### src/rtl/pipe_pkg.sv
// Shared definitions for the generic pipeline stage register.
// State encodings double as the occupancy count reported on occ_o.
package pipe_pkg;

  localparam logic [1:0] ST_EMPTY = 2'd0;
  localparam logic [1:0] ST_ONE   = 2'd1;
  localparam logic [1:0] ST_TWO   = 2'd2;

endpackage : pipe_pkg

### src/rtl/pipe_stage_reg.sv
// Generic valid/ready pipeline stage register with an optional skid entry and hold/flush
// flow control. It replaces the hand-written IF/ID, ID/EX, EX/MEM and MEM/WB registers.
module pipe_stage_reg
  import pipe_pkg::*;
#(
  parameter int DATA_W     = 32,
  parameter int SKID       = 1,
  parameter int CLEAR_DATA = 1
) (
  input  logic              clk,
  input  logic              rst,
  input  logic              fc_flush_i,
  input  logic              fc_bk_i,
  input  logic              up_valid_i,
  output logic              up_ready_o,
  input  logic [DATA_W-1:0] up_data_i,
  output logic              dn_valid_o,
  input  logic              dn_ready_i,
  output logic [DATA_W-1:0] dn_data_o,
  output logic [1:0]        occ_o
);

  logic [1:0]        r_state;
  logic [DATA_W-1:0] r_main;
  logic [DATA_W-1:0] r_skid;

  logic w_up_ready;
  logic w_dn_valid;
  logic w_up_fire;
  logic w_dn_fire;

  assign w_dn_valid = (r_state != ST_EMPTY) && !fc_bk_i;

  // With the skid entry, upstream ready depends only on local state, so the
  // dn_ready_i -> up_ready_o combinational path is cut.
  generate
    if (SKID != 0) begin : g_skid_ready
      assign w_up_ready = !rst && !fc_bk_i && (r_state != ST_TWO);
    end else begin : g_pass_ready
      assign w_up_ready = !rst && !fc_bk_i && (!w_dn_valid || dn_ready_i);
    end
  endgenerate

  assign w_up_fire = up_valid_i && w_up_ready;
  assign w_dn_fire = w_dn_valid && dn_ready_i;

  // NOTE: the payload registers are only cleared when CLEAR_DATA is set; leaving them
  // out of reset otherwise lets synthesis use plain (non-resettable) flops for wide payloads.
  always_ff @(posedge clk) begin
    if (rst || fc_flush_i) begin
      r_state <= ST_EMPTY;
      if (CLEAR_DATA != 0) begin
        r_main <= '0;
        r_skid <= '0;
      end
    end else if (!fc_bk_i) begin
      case (r_state)
        ST_EMPTY: begin
          if (w_up_fire) begin
            r_state <= ST_ONE;
            r_main  <= up_data_i;
          end
        end
        ST_ONE: begin
          if (w_up_fire && w_dn_fire) begin
            r_main <= up_data_i;
          end else if (w_up_fire && (SKID != 0)) begin
            r_state <= ST_TWO;
            r_skid  <= up_data_i;
          end else if (w_dn_fire) begin
            r_state <= ST_EMPTY;
          end
        end
        ST_TWO: begin
          if (w_dn_fire) begin
            r_state <= ST_ONE;
            r_main  <= r_skid;
          end
        end
        default: r_state <= ST_EMPTY;
      endcase
    end
  end

  assign up_ready_o = w_up_ready;
  assign dn_valid_o = w_dn_valid;
  assign dn_data_o  = r_main;
  assign occ_o      = r_state;

endmodule : pipe_stage_reg

### config.mk
export PLATFORM = asap7
export DESIGN_NAME = pipe_stage_reg
export DESIGN_NICKNAME = d
export VERILOG_FILES = /design/src/rtl/pipe_pkg.sv /design/src/rtl/pipe_stage_reg.sv
export SDC_FILE = /design/constraint.sdc
export NUM_CORES = 1
export LEC_CHECK = 0
export BUFFER_PORTS_ARGS = -buffer_cell BUFx2_ASAP7_75t_R
export CELL_PAD_IN_SITES_DETAIL_PLACEMENT = 2
export CELL_PAD_IN_SITES_GLOBAL_PLACEMENT = 2
export CORE_MARGIN = 3
export CORE_UTILIZATION = 35
export CORNER = TC
export DETAILED_ROUTE_END_ITERATION = 10
export PLACE_DENSITY_LB_ADDON = 0.1
export SYNTH_ARGS = -nofsm -noshare
export SYNTH_HDL_FRONTEND = slang
export SYNTH_SLANG_ARGS = --single-unit
### constraint.sdc
# times in ps, capacitances in fF
create_clock -name clk -period 330 [get_ports clk]
set_input_delay 16.5 -clock clk [delete_from_list [all_inputs] [get_ports clk]]
set_output_delay 16.5 -clock clk [all_outputs]
set_load 3 [all_outputs]
==> results by group, run 1 <==
Run status
  • Status: finished clean

Critical path
  • Crit-path slowest cell: DFFHQNx1
  • Reg-to-reg setup timing slack: 51 ps
  • WP data required: 314 ps
  • RR Startpoint: occ_o[1]
  • CP startpoint: occ_o[1]
  • Reg2Reg Depth: 5
  • Peak per-stage delay on the critical path: between 70 and 80 ps
  • Crit. End Element: output pin
  • Arr. time, crit path: 269 ps
  • Worst Setup Start Kind: register
  • Worst Setup Path Type: reg -> out
  • CP cell instances: INVx3, AND2x2, OR3x1, INVx1, BUFx2
  • RR Endpoint: r_skid[11]
  • Crit Path Max Fanout: 12

Logic synthesis
  • Avg Cell Area, Syn: roughly 0.13 um2
  • Post-synthesis sequential area ratio: 0.4338
  • Syn Inst Count: approximately 350
  • Netlist Area Pre-Place: 44.37 um2
  • Yosys reg bits: 66
  • Synth cell types: 18
  • Mapped Nets: 384
  • Yosys warns: 1

Routing
  • M3 WL post-DR: 507 um
  • M4 WL: around 120 um
  • DR WL/cell: around 2.1 um
  • DRC Markers: 0
  • Drt total wl: roughly 1200 um
  • Via Count: approximately 3400
  • DRT M2 WL: roughly 450 um
  • Initial drt markers: 70
  • Antenna viol nets, final: 0
  • Pre-Repair DR Iteration Count: 3
  • Vias per cell: 6.398

Clocking
  • CTS clk-pin slew, worst paths: 22 ps
  • CTS H-Tree Depth: 3
  • Maximum clock path buffer count: 2
  • Clock sink count: 66
  • CTS root buffer: BUFx4
  • CTS buffer count: 9
  • CTS tree: done
  • Clock Latency Late Sink: 62 ps
  • Cts repair resizes: 0

Hold path
  • Hold_sp: up_data_i[19]
  • Hold depth: 3
  • Worst min path class: in -> reg
  • WHS Endpoint: r_skid[19]

Timing
  • Slew headroom: 0.4948
  • Setup TNS: 0 ps
  • Setup Skew: 3.489 ps
  • Max Fclk: 3.505 GHz
  • Fin crit period: 285.3 ps
  • Worst setup margin: ~45 ps
  • RSZ-0062 raised after global routing: false
  • Final worst-path cycle share: 0.8645
  • Slew of the pin with the lowest slew margin: 161.7 ps
  • Final hold vios: 0
  • WHS: 3.102 ps
  • Setup violation total in the final timing report: 0
  • Final Slew Violations: 0

Pwr
  • Total Power: between 0.4 and 0.5 mW
  • Switching fraction of total power: 0.2369
  • Clock power frac: 0.370
  • Peak VDD IR: 0.004252 V
  • Psw: 0.1068 mW
  • Register share of total power: 0.530
  • Pint: 0.3440 mW
  • Leakage: 54.62 nW
  • Combinational share of power: 0.100
  • Power per cell area: 8176 mW/mm2

Placement
  • DP Worst Slack: 63.05 ps
  • Buffers added on ports: 73
  • GP Congestion: 0.5128
  • DP Area: 50.10 um2
  • Dpl cells: between 400 and 500
  • Post-detail-place hpwl: 774.8 um

Finish
  • Fill count: between 800 and 900
  • Cell Count, Final, Fillers Out: approximately 540
  • FF+latch area: 19.25 um2
  • Antenna cells: 0
  • Final Cell Area: between 50 and 60 um2
  • Footprint of the multi-input gates: 20.75 um2
  • Layout net count: slightly below 500
  • Layout area overhead: 24.29%
  • Post-layout util: 0.4546
  • Share of layout cells above drive strength 1: 0.4738

Global route
  • Largest net degree at the start of global routing: 99
  • GRT Total Usage: 0.04590
  • Vias in the first global route: 3443
  • Grt total ovfl: 0
  • First-pass GRT wire length: 1763 um

Floorplanning
  • Initial Util: 0.3657
  • IO Pins: 74
  • Core footprint: 121.3 um2
  • Die H: 17.26 um
  • Chip Width: roughly 17 um
  • # rows: 40
  • Die area: roughly 300 um2

Flow run
  • Max-cap violations: 0
==> cell usage after synthesis <==
cell type	number	area, um2
OAI21x1	2	0.2333
OR5x1	1	0.1166
NAND2x1	65	5.686
BUFx6f	6	0.8748
AND2x2	4	0.3499
INVx2	1	0.05832
BUFx3	6	0.5249
XOR2x2	1	0.1604
INVx3	1	0.07290
AO21x1	35	3.062
DFFHQNx1	66	19.25
BUFx2	18	1.312
AND3x1	34	2.974
OA21x2	2	0.2041
NOR2x1	2	0.1750
OA211x2	66	7.698
INVx1	35	1.531
OR3x1	1	0.08748
==> registers in the layout, summed over array words and instances (netlist names) <==
register	flops
dn_data_o	32
occ_o	2
r_skid	32
==> worst max path at each step <==
stage	endpoint
2_1_floorplan	r_skid[22]
3_3_place_gp	r_skid[15]
3_5_place_dp	dn_data_o[12]
4_1_cts	up_ready_o
5_1_grt	up_ready_o
6_report	up_ready_o
==> power by group through the flow <==
stage          combinational (mW)  clock [mW]  sequential [mW]
6_report                   0.0451       0.167            0.239
5_1_grt                    0.0477       0.177            0.239
4_1_cts                    0.0429       0.170            0.239
3_5_place_dp               0.0357           0            0.249
3_3_place_gp               0.0354           0            0.249
2_1_floorplan              0.0225           0            0.249
==> critical path: cells and delay by family, from the launching register on <==
family / cells / cell delay, ps
buffers and inverters: 3 / 51
and+or+nand+nor: 2 / 75
DFF: 1 / 77
==> routing by layer <==
metal,track usage,up-vias
M1,-,1398
M2,0.08822,1866
M3,0.08463,117
M4,0.03019,59
M5,0.02340,2
M6,0,0
M7,0,-
==> cells in the final DEF, fill, tap and decap left out <==
cell type / netlist / final
INVx1: 35 / 35
XOR2x2: 1 / 1
BUFx2: 18 / 121
OA211x2: 66 / 66
BUFx6f: 6 / 3
DFFHQNx1: 66 / 66
AND3x1: 34 / 34
OA21x2: 2 / 2
OAI21x1: 2 / 2
NOR2x1: 2 / 2
BUFx4: 0 / 9
BUFx4f: 0 / 3
BUFx10: 0 / 1
OR5x1: 1 / 1
AO21x1: 35 / 35
INVx2: 1 / 1
OR3x1: 1 / 1
NAND2x1: 65 / 65
BUFx3: 6 / 4
INVx3: 1 / 2
AND2x2: 4 / 4
==> final cells by class <==
class / instances / area share
well taps: 80 / 0.04231
inverters: 37 / 0.03014
clock buffers: 14 / 0.02803
clock inverters: 1 / 0.001322
multi-input cells: 213 / 0.3763
flip-flops and latches: 66 / 0.3490
repair buffers: 127 / 0.1729
==> repair_timing <==
action | 4_1_cts | 5_1_grt
hold endpoints to repair | 32 | 13
hold buffers | 34 | 13
setup buffers | 0 | 0
==> kinds of logic (layout without fill, tap and decap cells) <==
family | count (synthesis) | in the layout | share of synthesized area
simple gates | 107 | 107 | 0.2116
compound gates | 105 | 105 | 0.2524
buf+inv | 67 | 179 | 0.09859
flops | 66 | 66 | 0.4338
xor+xnor | 1 | 1 | 0.003615
No activity file was read; power rests on OpenSTA's default activity.
==> run 2, diff against run 1 <==
- CELL_PAD_IN_SITES_DETAIL_PLACEMENT: 2 -> not set
- CELL_PAD_IN_SITES_GLOBAL_PLACEMENT: 2 -> not set
- CORE_UTILIZATION: 35 -> 55
- PLACE_DENSITY: not set -> 0.81
- PLACE_DENSITY_LB_ADDON: 0.1 -> not set
==> results by group, run 2 (synthesis results as in run 1) <==
Run status
  • Status: finished clean

Timing
  • Setup violation total in the final timing report: 0 (unchanged)
  • Setup TNS: 0 ps (unchanged)
  • Max Fclk: 3.463 GHz (-1.2%)
  • Final hold vios: 0 (unchanged)
  • Final Slew Violations: 0 (unchanged)
  • Slew headroom: 0.6301 (+0.1353)
  • Fin crit period: 288.8 ps (+3.517 ps)
  • Setup Skew: 5.647 ps (+2.158 ps)
  • Slew of the pin with the lowest slew margin: 118.4 ps (-43.29 ps)
  • RSZ-0062 raised after global routing: false
  • Final worst-path cycle share: 0.8752 (+0.01066)

Clocking
  • Clock sink count: 66 (unchanged)
  • Post-CTS Setup Bufs: 0 (unchanged)
  • CTS H-Tree Depth: 3 (unchanged)
  • CTS clk-pin slew, worst paths: 29 ps (+7 ps)
  • CTS root buffer: BUFx2
  • CTS tree: done
  • Maximum clock path buffer count: 2 (unchanged)
  • CTS buffer count: 9 (unchanged)
  • Clock Latency Late Sink: 63 ps (about the same)

Routing
  • Vias per cell: 6.488 (+1.4%)
  • DR WL/cell: 1.848 um (-14%)
  • Initial drt markers: 112 (+60%)
  • DRC Markers: 0 (unchanged)
  • Drt total wl: 996 um (-14%)
  • Antenna viol nets, final: 0 (unchanged)
  • Pre-Repair DR Iteration Count: 4 (+1)
  • Via Count: 3497 (+1.6%)

Placement
  • Post-detail-place hpwl: 664.5 um (-14%)
  • Buffers added on ports: 73 (unchanged)
  • GP Congestion: 0.5305 (+3.5%)
  • DP Area: 49.72 um2 (-0.76%)
  • Dpl cells: 461 (-3.2%)

Global route
  • Largest net degree at the start of global routing: 57 (-42%)
  • Vias in the first global route: 3295 (-4.3%)
  • Global Route M4 Usage: 0.03966 (+0.009471)
  • GRT busiest layer: M2
  • GRT Total Usage: 0.05307 (+0.007170)
  • M2 usage: 0.1038 (+0.01560)
  • M3 usage: 0.09660 (+0.01197)
  • First-pass GRT wire length: 1567 um (-11%)
  • Grt total ovfl: 0 (unchanged)

Floorplanning
  • Die area: 224.4 um2 (-25%)
  • Die H: 14.98 um (-13%)
  • Core footprint: 76.98 um2 (-37%)
  • # rows: 32 (-20%)
  • Chip Width: 14.98 um (-13%)
  • IO Pins: 74 (unchanged)
  • Initial Util: 0.5763 (+0.2106)

Finish
  • Layout area overhead: 25.67%
  • Most frequent cells in the layout: BUFx2 (146), OA211x2 (66), DFFHQNx1 (66)
  • Final Cell Area: 55.75 um2 (+1.1%)
  • Antenna cells: 0 (unchanged)
  • Commonest non-fill, non-tap cell in the layout: BUFx2
  • Layout net count: 510 (+3.7%)
  • Fill count: 406 (-52%)
  • Share of layout cells above drive strength 1: 0.4926 (+0.01883)
  • Cell Count, Final, Fillers Out: 539 (+0.19%)

Critical path
  • Crit. End Element: output pin
  • Crit path capture: up_ready_o
  • CP delay by family, top: simple AND/OR/NAND/NOR gates
  • Reg-to-reg setup timing slack: 56 ps (+5 ps)
  • Crit-path slowest cell: DFFHQNx1
  • Peak per-stage delay on the critical path: 79 ps (+2 ps)
  • Buf/Inv on CP: 3 (unchanged)
  • Arr. time, crit path: 272 ps (+4 ps)
  • Worst Setup Start Kind: register
  • CP startpoint: occ_o[1]
  • Reg2Reg Depth: 5 (unchanged)
  • WP data required: 314 ps (about the same)
  • CP cell instances: INVx3, AND2x2, OR3x1, INVx1, BUFx2
  • RR Endpoint: r_skid[14]
  • Crit Path Max Fanout: 13 (+1)
  • RR Startpoint: occ_o[1]
  • Stages on worst setup path: 5 (unchanged)
  • Worst Setup Path Type: reg -> out

Pwr
  • Leakage: 55.55 nW (+1.7%)
  • Peak VDD IR: 0.002368 V (-44%)
  • Power per cell area: 7739 mW/mm2 (-5.3%)

Flow run
  • Max-cap violations: 0 (unchanged)

Hold path
  • Worst min path class: in -> reg
-- run 2: cell count changes in the layout (fill, tap and decap cells not counted), sizes merged --
| cell | delta |
|---|---|
| BUF | +17 |
-- run 2: layer usage --
layer	vias to the layer above	routed length [um]
M4	44	145
M5	0	50
M2	1826	353
M6	0	0
M7	-	0
M3	194	447
M1	1433	-
-- run 2: worst min-delay path by stage --
| stage | depth (start not counted) | start | slack (ps) | to |
|---|---|---|---|---|
| CTS | 3 | up_data_i[18] | 0.3 | r_skid[18] |
| global placement | 2 | up_data_i[26] | 53 | r_skid[26] |
| detailed placement | 2 | up_data_i[30] | 54 | r_skid[30] |
| floorplan | 1 | up_data_i[10] | 36 | r_skid[10] |
| finish | 4 | dn_ready_i | 6 | occ_o[1] |
| global route | 4 | dn_ready_i | 0.5 | occ_o[1] |
-- run 2: what timing repair did --
action,CTS,global route
hold endpoints to repair,53,5
hold buffers,59,5
resized for setup,0,0
endpoints found under the setup margin,0,0
-- run 2: final cells by class --
type	count	area [um2]	area share
multi-input combinational	213	20.75	0.3721
sequential	66	19.25	0.3452
timing repair buffer	145	10.86	0.1948
tap	64	1.866	0.03347
inverter	37	1.662	0.02981
clock buffer	13	1.298	0.02327
clock inverter	1	0.07290	0.001308
-- run 2: power by group --
group / switching (mW) / internal [mW] / leakage [nW] / total (mW)
Sequential: 0.000695 / 0.237 / 14.5 / 0.238
Combinational: 0.0217 / 0.0263 / 39.5 / 0.0480
Clock: 0.0806 / 0.0647 / 1.58 / 0.145
Total: 0.103 / 0.328 / 55.5 / 0.431
-- run 2: worst min-delay path, cell delays in order --
cell and delay, ps:
BUFx2 19, OA21x2 23, OAI21x1 8, AND2x2 19
-- run 2: stage by stage --
step	util	setup WS, ps	hold WS, ps	power (mW)
5_1_grt	0.7242	26.22	0.5274	0.4433
3_3_place_gp	0.6458	63.53	53.50	0.2835
6_report	0.7242	41.19	6.097	0.4315
3_5_place_dp	0.6458	58.88	53.82	0.2839
4_1_cts	0.7195	42.15	0.3103	0.4317
2_1_floorplan	-	81.71	35.90	0.2712
==> run 3, diff against run 2 <==
- ABC_AREA: not set -> 1
- CORE_UTILIZATION: 55 -> 57
- PLACE_DENSITY: 0.81 -> 0.82
==> results by group, run 3 <==
Pwr
  • Leakage: 52.44 nW (-5.6%)
  • Peak VDD IR: 0.002366 V (about the same)
  • Power per cell area: 6997 mW/mm2 (-9.6%)

Finish
  • Fill count: 435 (+7.1%)
  • Commonest non-fill, non-tap cell in the layout: BUFx2
  • Share of layout cells above drive strength 1: 0.3417 (-0.1509)
  • Layout net count: 548 (+7.5%)
  • Antenna cells: 0 (unchanged)
  • Final Cell Area: 65.06 um2 (+17%)
  • Layout area overhead: 21.68%
  • Most frequent cells in the layout: BUFx2 (150), NOR2x1 (66), DFFHQNx1 (65)

Clocking
  • CTS buffer count: 9 (unchanged)
  • CTS clk-pin slew, worst paths: 32 ps (+3 ps)
  • CTS H-Tree Depth: 3 (unchanged)
  • CTS root buffer: BUFx2
  • CTS tree: done
  • Clock Latency Late Sink: 62 ps (-2 ps)
  • Maximum clock path buffer count: 2 (unchanged)
  • Clock sink count: 66 (unchanged)

Logic synthesis
  • Leading area contributor after synthesis: DFFHQNx1
  • Netlist Area Pre-Place: 53.47 um2 (+21%)
  • Yosys reg bits: 66 (unchanged)
  • Syn Inst Count: 385 (+11%)
  • Area contributors post-synth: DFFHQNx1 (36%), NOR2x1 (11%), AOI211x1 (10%), NAND3x1 (9.9%), AOI21x1 (7.9%)
  • Yosys warns: 1 (unchanged)
  • Post-synthesis sequential area ratio: 0.3600 (-0.07382)
  • Avg Cell Area, Syn: 0.1389 um2 (+8.3%)
  • Async SR Flop Fraction: 0 (unchanged)
  • Synth cell types: 22 (+4)
  • Mapped Nets: 423 (+10%)
  • Most common flop cell mapped by yosys: DFFHQNx1
  • Synth top area share: 0.3600 (-0.07382)
  • Top post-synthesis cells by count: DFFHQNx1 (66), NOR2x1 (66), AOI21x1 (36), INVx1 (36), AO21x1 (34)

Floorplanning
  • Chip Width: 15.68 um (+4.7%)
  • Die H: 15.68 um (+4.7%)
  • IO Pins: 74 (unchanged)
  • Initial Util: 0.6059 (+0.02959)
  • Die area: 246.0 um2 (+9.6%)
  • Core footprint: 88.24 um2 (+15%)
  • # rows: 34 (+6.3%)

Critical path
  • CP delay by family, top: buffers and inverters
  • Worst Setup Path Type: reg -> out
  • RR Startpoint: occ_o[0]
  • Buf/Inv on CP: 2 (-1)
  • Peak per-stage delay on the critical path: 75 ps (-4 ps)
  • CP cell instances: NAND2x1, BUFx8, AND2x2, BUFx2
  • WP data required: 314 ps (about the same)
  • CP startpoint: occ_o[0]
  • Crit Path Max Fanout: 65 (+52)
  • Arr. time, crit path: 293 ps (+21 ps)
  • Crit-path slowest cell: DFFHQNx2
  • Crit. End Element: output pin
  • Worst Setup Start Kind: register

Placement
  • Buffers added on ports: 73 (unchanged)
  • DP Worst Slack: 52.67 ps (-6.212 ps)
  • Post-detail-place hpwl: 770.3 um (+16%)
  • GP Congestion: 0.5265 (-0.75%)
  • DP Area: 58.71 um2 (+18%)

Timing
  • Max Fclk: 3.227 GHz (-6.8%)
  • Final Slew Violations: 0 (unchanged)
  • Worst setup margin: 20.16 ps (-21.04 ps)
  • Setup TNS: 0 ps (unchanged)
  • Final hold vios: 0 (unchanged)
  • Slew of the pin with the lowest slew margin: 151.0 ps (+32.60 ps)
  • Final worst-path cycle share: 0.9389 (+0.06374)
  • Fin crit period: 309.8 ps (+21.04 ps)
  • Slew headroom: 0.5282 (-0.1019)
  • RSZ-0062 raised after global routing: false
  • Setup violation total in the final timing report: 0 (unchanged)
  • Setup Skew: 4.784 ps (-0.8631 ps)
  • WHS: 8.007 ps (+1.910 ps)

Global route
  • Vias in the first global route: 3607 (+9.5%)
  • Grt total ovfl: 0 (unchanged)
  • GRT Total Usage: 0.05517 (+0.002103)
  • First-pass GRT wire length: 1766 um (+13%)
  • Largest net degree at the start of global routing: 66 (+16%)

Flow run
  • Max-cap violations: 0 (unchanged)

Routing
  • DR WL/cell: 1.873 um (+1.4%)
  • DRC Markers: 0 (unchanged)
  • Pre-Repair DR Iteration Count: 4 (unchanged)
  • Drt total wl: 1092 um (+9.6%)
  • Antenna viol nets, final: 0 (unchanged)
  • Via Count: 3726 (+6.5%)
  • Initial drt markers: 100 (-11%)
  • Vias per cell: 6.391 (-1.5%)

Hold path
  • Worst min path class: in -> reg
  • Hold_sp: up_data_i[26]

Run status
  • Status: finished clean
run 3: cell types whose count changed after synthesis, sizes merged, moves of 34 or more:
cell | before | now
NOR2 | 2 | 66
NAND3 | 0 | 34
AOI21 | 0 | 36
AND3 | 34 | 0
OA211 | 66 | 0
NAND2 | 65 | 6
run 3: worst min-delay path: stages:
cell and delay [ps]:
BUFx2 15, BUFx2 18, BUFx2 18, NOR2x1 10, AOI211x1 10
run 3: final timing paths:
check	slack [ps]	depth (start not counted)	endpoint
worst max-delay path	20	4	up_ready_o
worst min-delay path	8	5	r_skid[26]
worst max register to register	33	8	dn_data_o[28]
worst min register to register	59	1	r_skid[7]
run 3: what timing repair did:
action | CTS | global route
setup buffers | 0 | 2
resized for setup | 0 | 2
hold endpoints to repair | 34 | 0
setup endpoints to repair | 0 | 1
hold buffers | 65 | 0
run 3: cell families (layout without fill, tap and decap cells):
logic type             after synthesis  after routing  share of synthesized area
flip-flops                          66             66                     0.3600
AND/OR/NAND/NOR                    110            110                     0.2313
AO/OA/AOI/OAI                      135            135                     0.3131
buffers and inverters               74            204                    0.09572
run 3: routing by layer:
metal	track usage	vias to the layer above	wire length (um)	part of all wire
M7	0	-	0	0
M4	0.03259	57	129	0.12
M2	0.1113	1949	397	0.36
M3	0.09735	179	485	0.44
M6	0	0	0	0
M5	0.03099	4	80	0.073
M1	-	1537	-	-
run 3: area by class of cell:
class / count / area (um2) / area share
clock inverters: 1 / 0.07290 / 0.001121
repair buffers: 150 / 11.61 / 0.1784
multi-input cells: 245 / 29.10 / 0.4473
inverters: 38 / 1.720 / 0.02645
clock buffers: 15 / 1.312 / 0.02017
flip-flops and latches: 66 / 19.26 / 0.2961
well taps: 68 / 1.983 / 0.03048
run 3: power by group:
part / leakage, nW / internal, mW / total (mW) / switching (mW)
combinational: 36.4 / 0.0308 / 0.0735 / 0.0427
sequential: 14.5 / 0.239 / 0.239 / 0.000929
clock: 1.48 / 0.0608 / 0.142 / 0.0815
run 3: stage by stage:
stage                     std cells  utilization  total power [mW]
final                           583       0.7373            0.4552
after global routing            583       0.7373            0.4682
after CTS                       581       0.7348            0.4560
after detailed placement        500       0.6654            0.3104
after global placement          500       0.6654            0.3099
after floorplan                 385            -            0.2958
